<file path="src/rtl/alu_pkg.sv">
// Shared types and tables for the shared-ALU request controller.
// Optional round-robin arbitration is enabled with ALU_SHARE_RR_EN.
package alu_pkg;

  typedef enum logic [2:0] {
    OP_ADD   = 3'd0,
    OP_SUB   = 3'd1,
    OP_MUL   = 3'd2,
    OP_SHIFT = 3'd3,
    OP_OR    = 3'd4,
    OP_NOT   = 3'd5,
    OP_XOR   = 3'd6,
    OP_NAND  = 3'd7
  } alu_op_t;

  typedef enum logic [1:0] {
    ST_IDLE = 2'd0,
    ST_EXEC = 2'd1,
    ST_RESP = 2'd2
  } share_state_t;

  localparam int LAT_W = 2;

  // Bit n set means opcode n produces a meaningful carry/borrow.
  localparam logic [7:0] ALU_CARRY_MASK = 8'b0000_0011;

  // The shifter registers its result, so SHIFT needs one extra EXEC cycle.
  function automatic logic [LAT_W-1:0] ALU_OP_LAT(input alu_op_t op);
    return (op == OP_SHIFT) ? 2'd2 : 2'd1;
  endfunction

endpackage

</file>
<file path="src/rtl/alu_share_arb.sv">
// Two-way request arbiter producing a one-hot grant.
// ALU_SHARE_RR_EN selects round-robin; otherwise requester 0 has fixed priority.
module alu_share_arb (
  input  logic [1:0] req_valid,
  input  logic       last_grant,
  output logic [1:0] grant
);

`ifdef ALU_SHARE_RR_EN
  always_comb begin
    grant = req_valid;
    if (req_valid == 2'b11) begin
      grant = last_grant ? 2'b01 : 2'b10;
    end
  end
`else
  logic unused_last_grant;
  assign unused_last_grant = last_grant;

  always_comb begin
    grant = 2'b00;
    if (req_valid[0]) begin
      grant = 2'b01;
    end else if (req_valid[1]) begin
      grant = 2'b10;
    end
  end
`endif

endmodule

</file>
<file path="src/rtl/alu_share_ctrl.sv">
// Shares one ALU between two requesters: arbitrate, latch operands, wait the
// op latency, capture the result and hand it back. Macro: ALU_SHARE_RR_EN.
module alu_share_ctrl
  import alu_pkg::*;
#(
  parameter int NREQ = 2,
  parameter int W    = 8
) (
  input  logic            clk,
  input  logic            rst,
  input  logic [NREQ-1:0] req_valid,
  output logic [NREQ-1:0] req_ready,
  input  logic [2:0]      req0_op,
  input  logic [W-1:0]    req0_a,
  input  logic [W-1:0]    req0_b,
  input  logic            req0_shift,
  input  logic [2:0]      req1_op,
  input  logic [W-1:0]    req1_a,
  input  logic [W-1:0]    req1_b,
  input  logic            req1_shift,
  output logic [NREQ-1:0] rsp_valid,
  input  logic [NREQ-1:0] rsp_ready,
  output logic [W-1:0]    rsp_data,
  output logic            rsp_cout,
  output logic [2:0]      alu_sel,
  output logic [W-1:0]    alu_a,
  output logic [W-1:0]    alu_b,
  output logic            alu_shift,
  input  logic [W-1:0]    alu_o,
  input  logic            alu_cout,
  output logic            busy
);

  share_state_t     state_q, state_d;
  alu_op_t          op_q, op_d;
  logic [W-1:0]     a_q, a_d, b_q, b_d;
  logic             shift_q, shift_d;
  logic [LAT_W-1:0] cnt_q, cnt_d;
  logic             owner_q, owner_d;
  logic [W-1:0]     data_q, data_d;
  logic             cout_q, cout_d;

  logic [1:0] grant;
  logic       last_grant;
  logic       accept;
  logic       rsp_hs;

  alu_share_arb u_arb (
    .req_valid  (req_valid),
    .last_grant (last_grant),
    .grant      (grant)
  );

  // grant is already qualified by req_valid, so any grant in IDLE is a handshake.
  assign accept = (state_q == ST_IDLE) && (grant != 2'b00);
  assign rsp_hs = (state_q == ST_RESP) && rsp_ready[owner_q];

`ifdef ALU_SHARE_RR_EN
  logic last_grant_q, last_grant_d;

  always_comb begin
    last_grant_d = last_grant_q;
    if (accept) begin
      last_grant_d = grant[1];
    end
  end

  always_ff @(posedge clk or posedge rst) begin
    if (rst) begin
      last_grant_q <= 1'b1;
    end else begin
      last_grant_q <= last_grant_d;
    end
  end

  assign last_grant = last_grant_q;
`else
  assign last_grant = 1'b1;
`endif

  always_ff @(posedge clk or posedge rst) begin
    if (rst) begin
      state_q <= ST_IDLE;
    end else begin
      state_q <= state_d;
    end
  end

  always_comb begin
    state_d = state_q;
    case (state_q)
      ST_IDLE: if (accept)            state_d = ST_EXEC;
      ST_EXEC: if (cnt_q == 2'd1)     state_d = ST_RESP;
      ST_RESP: if (rsp_hs)            state_d = ST_IDLE;
      default:                        state_d = ST_IDLE;
    endcase
  end

  always_comb begin
    req_ready = '0;
    rsp_valid = '0;
    busy      = (state_q != ST_IDLE);
    if ((state_q == ST_IDLE) && !rst) begin
      req_ready = grant;
    end
    if (state_q == ST_RESP) begin
      rsp_valid[owner_q] = 1'b1;
    end
  end

  always_comb begin
    op_d    = op_q;
    a_d     = a_q;
    b_d     = b_q;
    shift_d = shift_q;
    cnt_d   = cnt_q;
    owner_d = owner_q;
    data_d  = data_q;
    cout_d  = cout_q;
    if (accept) begin
      op_d    = alu_op_t'(grant[1] ? req1_op : req0_op);
      a_d     = grant[1] ? req1_a : req0_a;
      b_d     = grant[1] ? req1_b : req0_b;
      shift_d = grant[1] ? req1_shift : req0_shift;
      cnt_d   = ALU_OP_LAT(op_d);
      owner_d = grant[1];
    end else if (state_q == ST_EXEC) begin
      cnt_d = cnt_q - 2'd1;
      if (cnt_q == 2'd1) begin
        data_d = alu_o;
        cout_d = alu_cout & ALU_CARRY_MASK[op_q];
      end
    end
  end

  always_ff @(posedge clk or posedge rst) begin
    if (rst) begin
      op_q    <= OP_ADD;
      a_q     <= '0;
      b_q     <= '0;
      shift_q <= 1'b0;
      cnt_q   <= '0;
      owner_q <= 1'b0;
      data_q  <= '0;
      cout_q  <= 1'b0;
    end else begin
      op_q    <= op_d;
      a_q     <= a_d;
      b_q     <= b_d;
      shift_q <= shift_d;
      cnt_q   <= cnt_d;
      owner_q <= owner_d;
      data_q  <= data_d;
      cout_q  <= cout_d;
    end
  end

  assign alu_sel   = op_q;
  assign alu_a     = a_q;
  assign alu_b     = b_q;
  assign alu_shift = shift_q;
  assign rsp_data  = data_q;
  assign rsp_cout  = cout_q;

endmodule
</file>
<file path="config.mk">
export PLATFORM = ihp-sg13g2
export DESIGN_NAME = alu_share_ctrl
export DESIGN_NICKNAME = d
export VERILOG_FILES = /design/src/rtl/alu_pkg.sv /design/src/rtl/alu_share_arb.sv /design/src/rtl/alu_share_ctrl.sv
export SDC_FILE = /design/constraint.sdc
export NUM_CORES = 1
export LEC_CHECK = 0
export ABC_AREA = 1
export BUFFER_PORTS_ARGS = -buffer_cell sg13g2_buf_2
export CAP_MARGIN = 10
export CORE_MARGIN = 20
export CORE_UTILIZATION = 25
export DETAILED_ROUTE_END_ITERATION = 8
export SLEW_MARGIN = 10
export SYNTH_ARGS = -nofsm -noshare
export SYNTH_HDL_FRONTEND = slang
export SYNTH_SLANG_ARGS = --single-unit
export TNS_END_PERCENT = 100
</file>
<file path="constraint.sdc">
create_clock -name clk -period 0.8 [get_ports clk]
set_input_delay 0.08 -clock clk [delete_from_list [all_inputs] [get_ports clk]]
set_output_delay 0.08 -clock clk [all_outputs]
set_load 0.02 [all_outputs]
</file>
<file path="ihp-sg13g2_excerpts/config.mk">
# Some lines of ihp-sg13g2/config.mk
# The design's config.mk overrides what is set with ?=.
export DONT_USE_CELLS += \
sg13g2_lgcp_1 \
sg13g2_sighold \
sg13g2_slgcp_1 \
sg13g2_dfrbp_2
export IO_PLACER_V ?= Metal2
export IO_PLACER_H ?= Metal3
export CORE_MARGIN ?= 17.5
export PLACE_DENSITY ?= 0.65
export MIN_ROUTING_LAYER    ?= Metal2
export MAX_ROUTING_LAYER    ?= Metal5
</file>
<file path="ihp-sg13g2_excerpts/tech.lef">
# Some lines of ihp-sg13g2/lef/sg13g2_tech.lef
LAYER Metal2
  TYPE ROUTING ;
  DIRECTION VERTICAL ;
  PITCH 0.48 ;
  WIDTH 0.20 ;
END Metal2
LAYER Metal3
  TYPE ROUTING ;
  DIRECTION HORIZONTAL ;
  PITCH 0.42 ;
  WIDTH 0.20 ;
END Metal3
LAYER Metal4
  TYPE ROUTING ;
  DIRECTION VERTICAL ;
  PITCH 0.48 ;
  WIDTH 0.20 ;
END Metal4
LAYER Metal5
  TYPE ROUTING ;
  DIRECTION HORIZONTAL ;
  PITCH 0.42 ;
  WIDTH 0.20 ;
END Metal5
# Some lines of ihp-sg13g2/lef/sg13g2_stdcell.lef
SITE CoreSite
  CLASS CORE ;
  SIZE 0.48 BY 3.78 ;
END CoreSite
</file>
<file path="ihp-sg13g2_excerpts/setRC.tcl">
# Some lines of ihp-sg13g2/setRC.tcl
# Resistance in kohm and capacitance in pF, per um of wire. Final timing uses extracted values instead.
set_layer_rc -layer Metal2 -resistance 2.53519E-03 -capacitance 1.69121E-04
set_layer_rc -layer Metal3 -resistance 1.54329E-03 -capacitance 1.82832E-04
set_layer_rc -layer Metal4 -resistance 6.31424E-04 -capacitance 1.66454E-04
set_layer_rc -layer Metal5 -resistance 6.84051E-04 -capacitance 8.57431E-05
set_wire_rc -signal -resistance 2.07259E-03 -capacitance 1.73072E-04
set_wire_rc -clock -resistance 2.48603E-03 -capacitance 1.44812E-04
</file>
<file path="ihp-sg13g2_excerpts/cells.lib">
/* Parts of the Liberty data used for synthesis and timing (excerpt, values as in the source). It
   holds, for a selection of cell families, the type with the most instances after synthesis of the
   first run. Some cells of the worst setup path after synthesis of the first run are included. Some
   of that path's arcs have their delay table, in full. The other tables are samples, cut to their
   first index points. Everything else is left out. */
/* ihp-sg13g2/lib/sg13g2_stdcell_typ_1p20V_25C.lib */
library (sg13g2_stdcell_typ_1p20V_25C) {
  delay_model : table_lookup;
  capacitive_load_unit (1,pf);
  leakage_power_unit : "1pW";
  time_unit : "1ns";
  voltage_unit : "1V";
  input_threshold_pct_fall : 50;
  input_threshold_pct_rise : 50;
  nom_temperature : 25;
  nom_voltage : 1.2;
  output_threshold_pct_fall : 50;
  output_threshold_pct_rise : 50;
  slew_lower_threshold_pct_fall : 20;
  slew_lower_threshold_pct_rise : 20;
  slew_upper_threshold_pct_fall : 80;
  slew_upper_threshold_pct_rise : 80;
  operating_conditions (sg13g2_stdcell_typ_1p20V_25C) {
    process : 1;
    temperature : 25;
    voltage : 1.2;
  }
  lu_table_template (TIMING_DELAY_7x7ds1) {
    variable_1 : input_net_transition;
    variable_2 : total_output_net_capacitance;
  }
  power_lut_template (passive_POWER_7x1ds1) {
    variable_1 : input_transition_time;
  }
  cell (sg13g2_dfrbpq_1) {
    area : 48.9888;
    cell_leakage_power : 510.516;
    pin (Q) {
      direction : "output";
      function : "IQ";
      timing () {
        related_pin : "CLK";
        timing_sense : non_unate;
        timing_type : rising_edge;
        cell_rise (TIMING_DELAY_7x7ds1) {
          index_1 ("0.0186, 0.0966, 0.174, 0.3294, 0.6408, 1.263, 2.5074");
          index_2 ("0.001, 0.0234, 0.039, 0.0648, 0.108, 0.18, 0.3");
          values ( \
            "0.156312, 0.221556, 0.264872, 0.336742, 0.456284, 0.655461, 0.98727", \
            "0.193883, 0.259702, 0.303134, 0.374646, 0.494267, 0.693571, 1.02603", \
            "0.219552, 0.28525, 0.328671, 0.400172, 0.519756, 0.718981, 1.05283", \
            "0.258003, 0.323679, 0.367198, 0.438686, 0.558207, 0.75734, 1.0894", \
            "0.313349, 0.378983, 0.422406, 0.494019, 0.613563, 0.812697, 1.14462", \
            "0.389671, 0.455303, 0.498808, 0.570266, 0.689911, 0.889149, 1.22102", \
            "0.492522, 0.55849, 0.601935, 0.673454, 0.793027, 0.992345, 1.32417" \
          );
        }
      }
    }
    pin (CLK) {
      direction : "input";
      capacitance : 0.00276968;
      rise_capacitance : 0.00296935;
      fall_capacitance : 0.00253673;
      internal_power () {
        rise_power (passive_POWER_7x1ds1) {
          index_1 ("0.0186, 0.0966");
          values ( \
            "0.0110468, 0.0106605" \
          );
        }
      }
    }
    pin (D) {
      direction : "input";
      capacitance : 0.00141962;
      rise_capacitance : 0.00140953;
      fall_capacitance : 0.00142972;
    }
    pin (RESET_B) {
      direction : "input";
      capacitance : 0.00508666;
      rise_capacitance : 0.00509659;
      fall_capacitance : 0.00507838;
    }
    ff (IQ,IQN) {
      clear : "RESET_B'";
      clocked_on : "CLK";
      next_state : "D";
    }
  }
  cell (sg13g2_inv_1) {
    area : 5.4432;
    cell_leakage_power : 63.0032;
    pin (Y) {
      direction : "output";
      function : "!(A)";
    }
    pin (A) {
      direction : "input";
      capacitance : 0.00286745;
      rise_capacitance : 0.0029192;
      fall_capacitance : 0.00281571;
    }
  }
  cell (sg13g2_nand2_1) {
    area : 7.2576;
    cell_leakage_power : 81.2456;
    pin (Y) {
      direction : "output";
      function : "!(A*B)";
      timing () {
        related_pin : "B";
        timing_sense : negative_unate;
        timing_type : combinational;
        cell_rise (TIMING_DELAY_7x7ds1) {
          index_1 ("0.0186, 0.0966, 0.174, 0.3294, 0.6408, 1.263, 2.5074");
          index_2 ("0.001, 0.0234, 0.039, 0.0648, 0.108, 0.18, 0.3");
          values ( \
            "0.0264791, 0.090237, 0.133536, 0.204924, 0.324401, 0.523744, 0.855106", \
            "0.0522366, 0.133473, 0.178013, 0.249646, 0.36911, 0.568743, 0.899858", \
            "0.0659379, 0.1681, 0.217453, 0.29175, 0.411651, 0.610547, 0.942475", \
            "0.0840519, 0.222351, 0.284003, 0.369849, 0.497313, 0.699015, 1.03054", \
            "0.106256, 0.301444, 0.384298, 0.495999, 0.649235, 0.869541, 1.20945", \
            "0.131124, 0.403961, 0.522651, 0.673976, 0.877915, 1.15026, 1.53505", \
            "0.154918, 0.530652, 0.699457, 0.919187, 1.20134, 1.57142, 2.06205" \
          );
        }
      }
    }
    pin (A) {
      direction : "input";
      capacitance : 0.00288593;
      rise_capacitance : 0.00292764;
      fall_capacitance : 0.00284422;
    }
    pin (B) {
      direction : "input";
      capacitance : 0.00297812;
      rise_capacitance : 0.00309603;
      fall_capacitance : 0.0028602;
    }
  }
  cell (sg13g2_nor2_1) {
    area : 7.2576;
    pin (Y) {
      direction : "output";
      function : "!(A+B)";
      timing () {
        related_pin : "B";
        timing_sense : negative_unate;
        timing_type : combinational;
        cell_rise (TIMING_DELAY_7x7ds1) {
          index_1 ("0.0186, 0.0966, 0.174, 0.3294, 0.6408, 1.263, 2.5074");
          index_2 ("0.001, 0.0234, 0.039, 0.0648, 0.108, 0.18, 0.3");
          values ( \
            "0.0354437, 0.167884, 0.257977, 0.406183, 0.654438, 1.06774, 1.75696", \
            "0.0583183, 0.203188, 0.293381, 0.442158, 0.690831, 1.10461, 1.79402", \
            "0.0706742, 0.236449, 0.327929, 0.476635, 0.725244, 1.14, 1.82824", \
            "0.0875366, 0.294866, 0.395804, 0.54924, 0.798443, 1.21217, 1.90141", \
            "0.110238, 0.382659, 0.507416, 0.682432, 0.944948, 1.36212, 2.05097", \
            "0.139966, 0.503209, 0.664244, 0.885028, 1.19355, 1.64636, 2.34522", \
            "0.178398, 0.659607, 0.878351, 1.16965, 1.5666, 2.11326, 2.89652" \
          );
        }
      }
    }
    pin (A) {
      direction : "input";
      capacitance : 0.00304068;
      rise_capacitance : 0.00301218;
      fall_capacitance : 0.00306918;
    }
    pin (B) {
      direction : "input";
      capacitance : 0.00291906;
      rise_capacitance : 0.00299277;
      fall_capacitance : 0.00284534;
    }
  }
}
</file>
# Yosys cells after proc, flatten, opt, wreduce, memory -nomap -nowiden
# Memory sizes are Yosys's and may differ from the RTL's.
# Cells that the tools add are included.
# totals
register_bits	34
inputBits	55
out_inout_bits	34
wordCells	54
romBits	8
memories	1
# mem_list
memory	depth	word_bits	rd	rd_clocked_by_memory_dff	write_ports	line	rtl
(no name shown)	8	1	1	0	0	alu_share_ctrl.sv:131	cout_d = alu_cout & ALU_CARRY_MASK[op_q];
# op_classes
n_lt_le_gt_ge	3
addsub	1
n_eq_ne	7
bitwise_logic	2
n_reduce_logical	11
n_mux	20
# op_table
op	n
$mux 2	10
$mux 8	2
$ne 2x2->1 const B	3
$pmux 2 s3	1
$reduce_and 3->1	2
$reduce_bool 2->1	3
$mux 1	5
$eq 2x1->1 const B	2
$logic_and 1x1->1	4
$lt 3x4->1 const B	1
$eq 3x2->1 const B	1
$mux 3	1
$eq 2x2->1 const B	1
$logic_not 2->1	1
$lt 1x2->1 const B	1
$sub 2x1->2 const B	1
$and 1x1->1	1
$demux 1 s1	1
$ge 1x1->1 const B	1
$logic_not 1->1	1
$not 1->1	1

# Depth between registers and ports, before layout
# Gate-level depths: netlist of the first run.
# logic_depth
depth_word	6
ltp_mapped	8
mapped_depth_nobuf	8

# Hierarchy
# Synthesis of the first run repeated with hierarchy kept, for this count alone.
# hier_totals
hier_cells	184
hier_area_um2	3004.6
# modules_own_cells
module	seq_area_each_um2	instances	area_per_inst_um2	cells_per_inst
alu_share_ctrl	1665.6	1	2979.2	181
alu_share_arb	0.0	1	25.4	3

# Worst setup path before layout of the first run
# Ideal clock, no wire load.
# synth_path
kind	reg2reg
startpoint	register state_q[1]
endpoint	register state_q[1]
setup_time_ps	117
required_time_ps	683
arrival_time_ps	683
setup_slack_ps	1
path_buffers	0
stages_incl_launch_ff	7
period_less_slack_ps	799
cell_sequence	dfrbpq_1 -> nand2_1 -> nor2_1 -> nand2b_1 -> nand2_1 -> nand2_1 -> nand2b_1
# synth_via
elab_chain_cells	4
word_cells_on_any_way	10
cone_classes	eq/ne (5); mux (1); reduce/logical (4)
# synth_lines
element	line	rtl
start: declaration	alu_share_ctrl.sv:34	share_state_t state_q, state_d;
start signal: assignment	alu_share_ctrl.sv:85	state_q <= state_d;
$eq 2x2->1 / $logic_not 2->1 (equally long branches)	alu_share_ctrl.sv:56, alu_share_ctrl.sv:91, alu_share_ctrl.sv:55	
$logic_and 1x1->1, on equally long branches	alu_share_ctrl.sv:56, alu_share_ctrl.sv:55	
$ne 2x2->1 (no line)	--	
$reduce_and 3->1 (no line)	--	
# Several ways; a longest one is shown, not always the timed one.
# A chain may end at the register's enable or synchronous reset.

# Worst setup path in the final report of the first run
# layout_path
startpoint	register state_q[0]
endpoint	output rsp_valid[0]
# layout_via
elab_chain_cells	2
# layout_lines
element	line	rtl
$eq 2x2->1	alu_share_ctrl.sv:106	if (state_q == ST_RESP) begin
$mux 2	alu_share_ctrl.sv:106	
end: declaration	alu_share_ctrl.sv:21	output logic [NREQ-1:0] rsp_valid,
# No other way between the ends.

# Use of the excerpt's cells after synthesis of the first run
# synth_cell_usage
cell_type	n	total_area_um2
nand2_1	35	254.0
dfrbpq_1	34	1665.6
inv_1	26	141.5
nor2_1	7	50.8
other types (19)	82	910.2
all cells	184	3022.1

# Slew, load and delay along the worst setup path after synthesis of the first run
# Ideal clock, no wire load.
# synth_path_start
kind	reg2reg
launch_clock_arrival_ns	0.0000
# synth_path_arcs
cell_type	arc	edge_in_out	input_slew_ns	fanout	load_cap_pF	arc_delay_ns	t_out_ns
dfrbpq_1	CLK to Q	rise to rise	0.0000	4	0.0177	0.1959	0.1959
nand2_1	B to Y	rise to fall	0.0813	3	0.0085	0.0894	0.2853
nor2_1	B to Y	fall to rise	0.0653	2	0.0231	0.1874	0.4727
nand2b_1	B to Y	rise to fall	0.2066	1	0.0029	0.0901	0.5629
nand2_1	B to Y	fall to rise	0.0530	1	0.0029	0.0440	0.6068
nand2_1	A to Y	rise to fall	0.0323	1	0.0029	0.0424	0.6493
nand2b_1	B to Y	fall to rise	0.0361	1	0.0014	0.0333	0.6826
# synth_path_end
arrival_time_ns	0.6826
required_time_ns	0.6831
setup_slack_ns	0.0005

==> impl_metrics.py, run 1 <==
metrics = {
    "outcome": {
        "status": "complete, but fails checks",
        "violations": "negative setup slack",
    },
    "sta": {
        "finalCritPeriodShare_pct": 113,
        "hold_violations": 0,
        "worst_slew_pin_slew_ps": 185,
        "drv_fanout": 0,
        "worst_slack_ps": -100,
        "setup_tns_ps": -2230,
        "maxSlewViolCount": 0,
        "setup_viol": 37,
        "period_minus_slack_ps": 900,
        "max_freq_ghz": 1.11,
        "skew_ps": 4.41,
        "rsz0062_at_grt": "true",
        "relSlewSlack_pct": 92.6,
        "hold_slack_ps": 23.4,
    },
    "routing": {
        "vias": 1652,
        "first_iter_violations": 40,
        "vias_per_cell": 5.07,
        "routed_wl_mm": 8.12,
        "dr.pass1.iters": 4,
        "ant_nets": 0,
        "wl_per_cell_um": 24.9,
        "drt_drc_violations_left": 0,
    },
    "power_and_ir_drop": {
        "seq_power_share_pct": 45.6,
        "power_w": 0.00811,
        "power_leakage_nw": 462,
        "net-switching-power_w": 0.00235,
        "p_sw_share_pct": 29.0,
        "powerDensity_nw_per_um2": 1720,
        "p_int_w": 0.00576,
        "clkPwrFrac_pct": 10.4,
        "ir_worst_vdd_uv": 38700,
        "comb_power_share_pct": 44.0,
    },
    "floorplanning": {
        "die_w_um": 150,
        "nWellTaps": 0,
        "core_area_um2": 11600,
        "boundaryPins": 89,
        "start_util_pct": 26.1,
        "dieArea_um2": 22500,
        "num_rows": 28,
        "die_y_um": 150,
    },
    "cts": {
        "htreeDepth": 3,
        "ctsHoldBuffers": 0,
        "insertion_delay_ps": 230,
        "cts_buffers": 9,
        "clk_pin_slew_worst_paths_ps": 40,
        "cts_root_buffer": "buf_4",
        "cts_tree": "built",
        "cts_max_path_buffers": 2,
        "clock_sinks": 34,
    },
    "critical_path": {
        "path_cells": "inv_2 -> buf_1 -> nand2_2 -> nor2_2 -> buf_2 -> buf_8",
        "start_kind": "register",
        "cp_slowest_cell": "dfrbpq_2",
        "cp.arrival_ps": 820,
        "end_kind": "output port",
        "crit_type": "register to output port",
        "cp_top_family": "buffers and inverters",
        "crit_path_start": "state_q[0]",
        "crit_path_max_incr_delay_ps": 200,
        "r2r_start": "state_q[0]",
        "worst-endpoint-required_ps": 720,
        "crit_fanout": 3,
        "path_buf_inv": 4,
    },
    "place": {
        "dpl.hpwl_mm": 6.55,
        "port_buffers": 88,
        "gp_congestion": 0.580,
        "pre_cts_ws_ps": -55.3,
    },
    "cells_and_area": {
        "drive_gt1_share_pct": 50.3,
        "layout.nets": 377,
        "final_cell_mix": "buf_2 (96), dfrbpq_1 (32), nand2_1 (29)",
        "mostFrequentLayoutCell": "buf_2",
        "area_delta_synth_final_pct": 55.8,
        "fin_util_pct": 40.6,
        "antenna_cells": 0,
    },
    "grt": {
        "grt_util_all_layers_pct": 5.09,
        "antenna_found_initial": 0,
        "globalRoutemetal2Util_pct": 11.9,
        "use_metal3_pct": 8.79,
        "grt_busiest_layer": "Metal2",
        "overflow": 0,
        "grt_max_degree": 9,
        "grt_pass1_wl_mm": 12.1,
        "grt_pass1_vias": 1822,
        "use_metal4_pct": 0,
    },
    "logic_synthesis": {
        "ys_seq_area_share_pct": 55.1,
        "synth_simple_gate_area_share_pct": 17.0,
        "synth_top_area_share_pct": 55.1,
        "ys_warn_count": 1,
        "synthMuxAreaShare_pct": 4.80,
        "synth_compound_area_share_pct": 13.7,
        "synth_nets": 239,
        "synthTopCellsByArea": "dfrbpq_1 (55%), nand2_1 (8.4%), a22oi_1 (6.1%)",
        "ys_types": 23,
        "syn-instance-count": 184,
        "netlist_area_um2": 3020,
        "synth-xor-area-share_pct": 0.480,
        "avgSynthCellArea_um2": 16.4,
        "synth_comb_area_leader": "simple AND/OR/NAND/NOR gates",
        "ys_seq_elements": 34,
        "synth_area_leader_cell": "dfrbpq_1",
    },
    "hold_path": {
        "hold_path_class": "input pin to register",
        "min_from": "req1_a[7]",
    },
    "flow_run": {
        "max_cap_viol_count": 0,
    },
}
path summary, 6_finish.rpt:
path	to	slack [ps]	depth (start not counted)
worst max register to register	rsp_data[7]	-90	7
worst min register to register	alu_b[5]	300	2
worst max-delay path	rsp_valid[0]	-100	6
worst min-delay path	alu_a[7]	20	3
max in group asynchronous	rsp_data[3]	430	3
min in group asynchronous	state_q[0]	150	2
layer usage:
layer / wire (um) / share of wire (%)
Metal5: 0 / 0
Metal4: 85 / 1.0
Metal3: 3820 / 47
Metal2: 4220 / 52
power by group through the flow:
| stage | clock network [W] | logic, W | registers (W) |
|---|---|---|---|
| after floorplan | 0 | 0.00113 | 0.00410 |
| after global placement | 0 | 0.00278 | 0.00371 |
| after detailed placement | 0 | 0.00282 | 0.00372 |
| after CTS | 0.000888 | 0.00342 | 0.00372 |
| after global routing | 0.000946 | 0.00386 | 0.00377 |
| final | 0.000845 | 0.00357 | 0.00370 |
flip-flops by register name, summed over array words and instances, names as in the netlist:
name and flops:
state_q 2, alu_a 8, owner_q 1, rsp_data 8, alu_sel 3, cnt_q 2
alu_b 8, rsp_cout 1, alu_shift 1
area by class of cell:
class                      count  area [um^2]
fill                         736         6870
sequential                    34         1670
timing repair buffer         135         1470
multi-input combinational    113         1230
inverter                      29          178
clock buffer                   9          131
clock inverter                 6         32.7
worst register-to-register path: stages, from the launching register on:
cell,delay (ps)
dfrbpq_2,200
inv_2,30
buf_1,70
nor2_2,70
inv_2,40
nor2_2,90
buf_2,120
mux2_1,160
kinds of logic (layout without fill, tap and decap cells):
family	count (synthesis)	in the layout
compound gates	42	42
simple gates	62	62
mux	8	8
xor+xnor	1	1
flops	34	34
buf+inv	37	179
metrics by stage:
step | instances | cell area (um^2)
2_1_floorplan | 184 | 3020
3_3_place_gp | 301 | 4100
3_5_place_dp | 301 | 4100
4_1_cts | 324 | 4620
5_1_grt | 326 | 4710
6_report | 326 | 4710
Yosys cell counts, drive strengths merged:
library cell   n
nand2         38
dfrbpq        34
inv           29
a21oi         20
a22oi         17
nor2          11
buf            8
mux2           8
nand2b         4
nor3           4
o21ai          4
nand3          3
a21o           1
nand3b         1
nor2b          1
xnor2          1
repair_timing:
item | 4_1_cts | 5_1_grt
resized for setup | 45 | 11
endpoints found under the setup margin | 35 | 38
pin swaps | 18 | 15
setup buffers | 8 | 2
No activity file was read; power rests on OpenSTA's default activity.
==> inputs of run 2 (changes only) <==
--- a/config.mk
+++ b/config.mk
@@ -11,6 +11,8 @@
 export CORE_MARGIN = 20
 export CORE_UTILIZATION = 25
 export DETAILED_ROUTE_END_ITERATION = 8
+export MAX_ROUTING_LAYER = Metal4
+export SETUP_SLACK_MARGIN = 0.05
 export SLEW_MARGIN = 10
 export SYNTH_ARGS = -nofsm -noshare
 export SYNTH_HDL_FRONTEND = slang
==> impl_metrics.py, run 2 (synthesis results as in run 1) <==
metrics = {
    "sta": {
        "hold_violations": 0,
        "drv_fanout": 0,
        "worst_slack_ps": -73.4,
        "finalCritPeriodShare_pct": 109,
        "skew_ps": 5.01,
        "worst_slew_pin_slew_ps": 238,
        "maxSlewViolCount": 0,
        "relSlewSlack_pct": 90.5,
        "period_minus_slack_ps": 873,
        "rsz0062_at_grt": "true",
        "setup_viol": 36,
        "max_freq_ghz": 1.14,
    },
    "critical_path": {
        "crit_fanout": 3,
        "cp.arrival_ps": 790,
        "end_kind": "output port",
        "start_kind": "register",
        "crit_type": "register to output port",
        "worst-endpoint-required_ps": 720,
    },
    "cts": {
        "htreeDepth": 3,
        "cts_root_buffer": "buf_4",
        "clk_pin_slew_worst_paths_ps": 40,
        "clock_sinks": 34,
        "cts_buffers": 9,
        "insertion_delay_ps": 220,
        "cts_max_path_buffers": 2,
        "cts_tree": "built",
    },
    "grt": {
        "overflow": 0,
        "antenna_found_initial": 0,
        "grt_pass1_vias": 1882,
        "grt_max_degree": 9,
        "grt_pass1_wl_mm": 11.9,
        "grt_util_all_layers_pct": 6.86,
    },
    "floorplanning": {
        "nWellTaps": 0,
        "core_area_um2": 11600,
        "die_y_um": 150,
        "start_util_pct": 26.1,
        "die_w_um": 150,
        "dieArea_um2": 22500,
        "boundaryPins": 89,
        "num_rows": 28,
    },
    "place": {
        "gp_congestion": 0.701,
        "dpl.hpwl_mm": 6.50,
        "placed_cells": 299,
        "port_buffers": 88,
    },
    "cells_and_area": {
        "fillers": 771,
        "layout.nets": 374,
        "area_delta_synth_final_pct": 47.1,
        "final_cell_mix": "buf_2 (92), nand2_1 (32), dfrbpq_1 (32)",
        "drive_gt1_share_pct": 44.3,
        "fin_cells": 323,
        "mostFrequentLayoutCell": "buf_2",
        "antenna_cells": 0,
    },
    "routing": {
        "vias_per_cell": 5.12,
        "metal2_length_mm": 3.80,
        "routed_wl_mm": 7.94,
        "top_layer_used": "Metal4",
        "dr.pass1.iters": 4,
        "wl_metal4_um": 25,
        "drt_drc_violations_left": 0,
        "vias": 1654,
        "wl_per_cell_um": 24.6,
        "first_iter_violations": 38,
        "ant_nets": 0,
        "wl_metal3_mm": 4.12,
    },
    "power_and_ir_drop": {
        "powerDensity_nw_per_um2": 1690,
        "power_leakage_nw": 470,
        "ir_worst_vdd_uv": 14300,
        "power_w": 0.00752,
    },
    "flow_run": {
        "max_cap_viol_count": 0,
    },
    "outcome": {
        "violations": "negative setup slack",
        "status": "complete, but fails checks",
    },
    "hold_path": {
        "hold_path_class": "input pin to register",
    },
}
[run 2: changes by cell type in the layout (fill, tap and decap cells not counted), sizes merged]
cell	delta
buf	-3
[run 2: layout make-up]
class / instances / area (um^2) / area share [%]
flip-flops and latches: 34 / 1670 / 37.6
clock inverters: 6 / 32.7 / 0.735
inverters: 29 / 174 / 3.92
multi-input cells: 113 / 1130 / 25.5
repair buffers: 132 / 1310 / 29.4
clock buffers: 9 / 131 / 2.94
[run 2: worst paths after layout]
| path | start | depth (start not counted) | endpoint | slack (ps) |
|---|---|---|---|---|
| max | state_q[0] | 5 | req_ready[0] | -70 |
| min | req1_a[7] | 3 | alu_a[7] | 20 |
| max in group asynchronous | rst | 3 | alu_a[5] | 370 |
| min reg2reg | alu_b[1] | 2 | alu_b[1] | 300 |
| min in group asynchronous | rst | 2 | alu_b[2] | 120 |
| max reg2reg | state_q[0] | 7 | alu_b[6] | -60 |
[run 2: what timing repair did]
action,in CTS,in global routing
setup endpoints to repair,38,39
pin swaps,6,2
setup buffers,9,0
hold buffers,0,0
resized for setup,23,2
hold endpoints to repair,0,0
[run 2: critical path, cell delays in order, from the launching register on]
cell,delay [ps]
dfrbpq_2,190
nor2_2,70
buf_2,90
inv_4,30
nor3_2,70
buf_2,110
[run 2: per-layer routing]
metal | GRT usage (%) | vias up
Metal4 | 0 | 0
Metal2 | 10.6 | 743
Metal1 | - | 907
Metal3 | 9.22 | 4
Metal5 | - | -
[run 2: metrics by stage]
| stage | setup TNS (ps) | instance area [um^2] | hold WS [ps] | setup slack (ps) | util [%] |
|---|---|---|---|---|---|
| after global placement | -8.99 | 4080 | 254 | -6.25 | 35.2 |
| after detailed placement | -1630 | 4090 | 259 | -192 | 35.3 |
| final | -1500 | 4450 | 23.9 | -73.4 | 38.4 |
| after floorplan | 0 | 3030 | 188 | 30.9 | - |
| after global routing | -3800 | 4450 | 6.90 | -145 | 38.4 |
| after CTS | -1940 | 4430 | 13.7 | -82.8 | 38.3 |
[run 2: report_power, final]
group | switching [W] | internal (W) | total (W)
sequential | 0.000247 | 0.00344 | 0.00369
clock | 0.000434 | 0.000434 | 0.000869
combinational | 0.00157 | 0.00140 | 0.00297
total | 0.00225 | 0.00527 | 0.00752
==> inputs of run 3 (changes only) <==
==> constraint.sdc (replaced) <==
create_clock -name clk -period 1.08 [get_ports clk]
set_input_delay 0.108 -clock clk [delete_from_list [all_inputs] [get_ports clk]]
set_output_delay 0.108 -clock clk [all_outputs]
set_load 0.02 [all_outputs]
==> impl_metrics.py, run 3 (synthesis results as in run 1) <==
metrics = {
    "outcome": {
        "status": "finished clean",
    },
    "grt": {
        "antenna_found_initial": 0,
        "use_metal3_pct": 9.08,
        "grt_util_all_layers_pct": 6.90,
        "grt_pass1_vias": 1731,
        "grt_max_degree": 9,
        "overflow": 0,
        "grt_busiest_layer": "Metal2",
        "globalRoutemetal2Util_pct": 10.9,
        "grt_pass1_wl_mm": 11.6,
        "use_metal4_pct": 0,
    },
    "critical_path": {
        "crit_fanout": 4,
        "start_kind": "register",
        "crit_type": "register to output port",
        "path_depth": 4,
        "end_kind": "output port",
        "cp_slowest_cell": "dfrbpq_1",
        "worst-endpoint-required_ps": 970,
        "path_cells": "nor2_2 -> inv_2 -> nor3_1 -> buf_2",
        "crit_path_max_incr_delay_ps": 220,
        "ff2ff_path_depth": 6,
        "path_buf_inv": 2,
        "cp_top_family": "flip-flops",
        "cp.arrival_ps": 840,
    },
    "place": {
        "port_buffers": 88,
        "gp_congestion": 0.733,
        "dpl.hpwl_mm": 6.42,
    },
    "hold_path": {
        "hold_path_class": "input pin to register",
        "worstHoldPathCells": 3,
    },
    "cells_and_area": {
        "final_cell_mix": "buf_2 (93), nand2_1 (35), dfrbpq_1 (34)",
        "drive_gt1_share_pct": 40.3,
        "layout.nets": 354,
        "mostFrequentLayoutCell": "buf_2",
        "antenna_cells": 0,
        "area_delta_synth_final_pct": 36.7,
    },
    "sta": {
        "setup_viol": 0,
        "hold_violations": 0,
        "setup_tns_ps": 0,
        "period_minus_slack_ps": 947,
        "skew_ps": 5.12,
        "hold_slack_ps": 50.4,
        "rsz0062_at_grt": "false",
        "worst_slew_pin_slew_ps": 206,
        "relSlewSlack_pct": 91.8,
        "max_freq_ghz": 1.06,
        "drv_fanout": 0,
        "maxSlewViolCount": 0,
        "finalCritPeriodShare_pct": 87.7,
    },
    "routing": {
        "wl_metal3_mm": 3.96,
        "vias_per_cell": 5.12,
        "ant_nets": 0,
        "wl_per_cell_um": 25.9,
        "vias": 1551,
        "dr.pass1.iters": 4,
        "wl_metal4_um": 127,
        "metal2_length_mm": 3.77,
        "drt_drc_violations_left": 0,
        "first_iter_violations": 61,
        "routed_wl_mm": 7.86,
    },
    "cts": {
        "cts_root_buffer": "buf_4",
        "htreeDepth": 3,
        "cts_max_path_buffers": 2,
        "insertion_delay_ps": 230,
        "cts_tree": "built",
        "clk_pin_slew_worst_paths_ps": 40,
        "ctsHoldBuffers": 0,
        "cts_buffers": 9,
        "clock_sinks": 34,
    },
    "floorplanning": {
        "num_rows": 28,
        "core_area_um2": 11600,
        "nWellTaps": 0,
        "start_util_pct": 26.1,
        "die_y_um": 150,
        "die_w_um": 150,
        "dieArea_um2": 22500,
        "boundaryPins": 89,
    },
    "power_and_ir_drop": {
        "power_w": 0.00528,
        "powerDensity_nw_per_um2": 1280,
        "power_leakage_nw": 487,
        "ir_worst_vdd_uv": 8280,
    },
    "flow_run": {
        "max_cap_viol_count": 0,
    },
}
[run 3: stage by stage]
step	util [%]	instance area, um^2	std cells	setup WS, ps
final	35.7	4130	303	133
after global routing	35.7	4130	303	61.6
after CTS	35.4	4100	299	66.6
after detailed placement	33.9	3930	284	105
after global placement	33.9	3930	284	127
after floorplan	-	3020	184	175
[run 3: layer usage]
layer   part of all wire, %  vias up
Metal2                   48      667
Metal1                    -      862
Metal5                    0        -
Metal4                  1.6        0
Metal3                   50       22
[run 3: where the power goes]
part,internal [W],switching (W)
sequential,0.00254,0.000204
combinational,0.000850,0.00105
clock,0.000322,0.000314
[run 3: final timing paths]
kind / start / end / slack (ps)
worst max-delay path: state_q[1] / req_ready[0] / 130
worst min-delay path: req1_a[5] / alu_a[5] / 50
worst max register to register: state_q[0] / rsp_data[4] / 140
worst min register to register: alu_b[6] / alu_b[6] / 300
max in group asynchronous: rst / alu_b[7] / 600
min in group asynchronous: rst / alu_b[5] / 210
[run 3: cell type report]
class / instances / area [um^2]
Fill cell: 758 / 7450
Sequential cell: 34 / 1670
Multi-Input combinational cell: 113 / 1100
Timing Repair Buffer: 112 / 1040
Inverter: 29 / 165
Clock buffer: 9 / 131
Clock inverter: 6 / 32.7
[run 3: repair_timing]
action / 4_1_cts / 5_1_grt
resized for setup: 0 / 2
endpoints found under the setup margin: 0 / 10
setup buffers: 0 / 4
[run 3: worst register-to-register path: stages, from the launching register on]
cell	delay (ps)
dfrbpq_1	200
inv_1	50
nor2_2	80
inv_2	60
nor2_2	150
buf_8	130
mux2_1	160
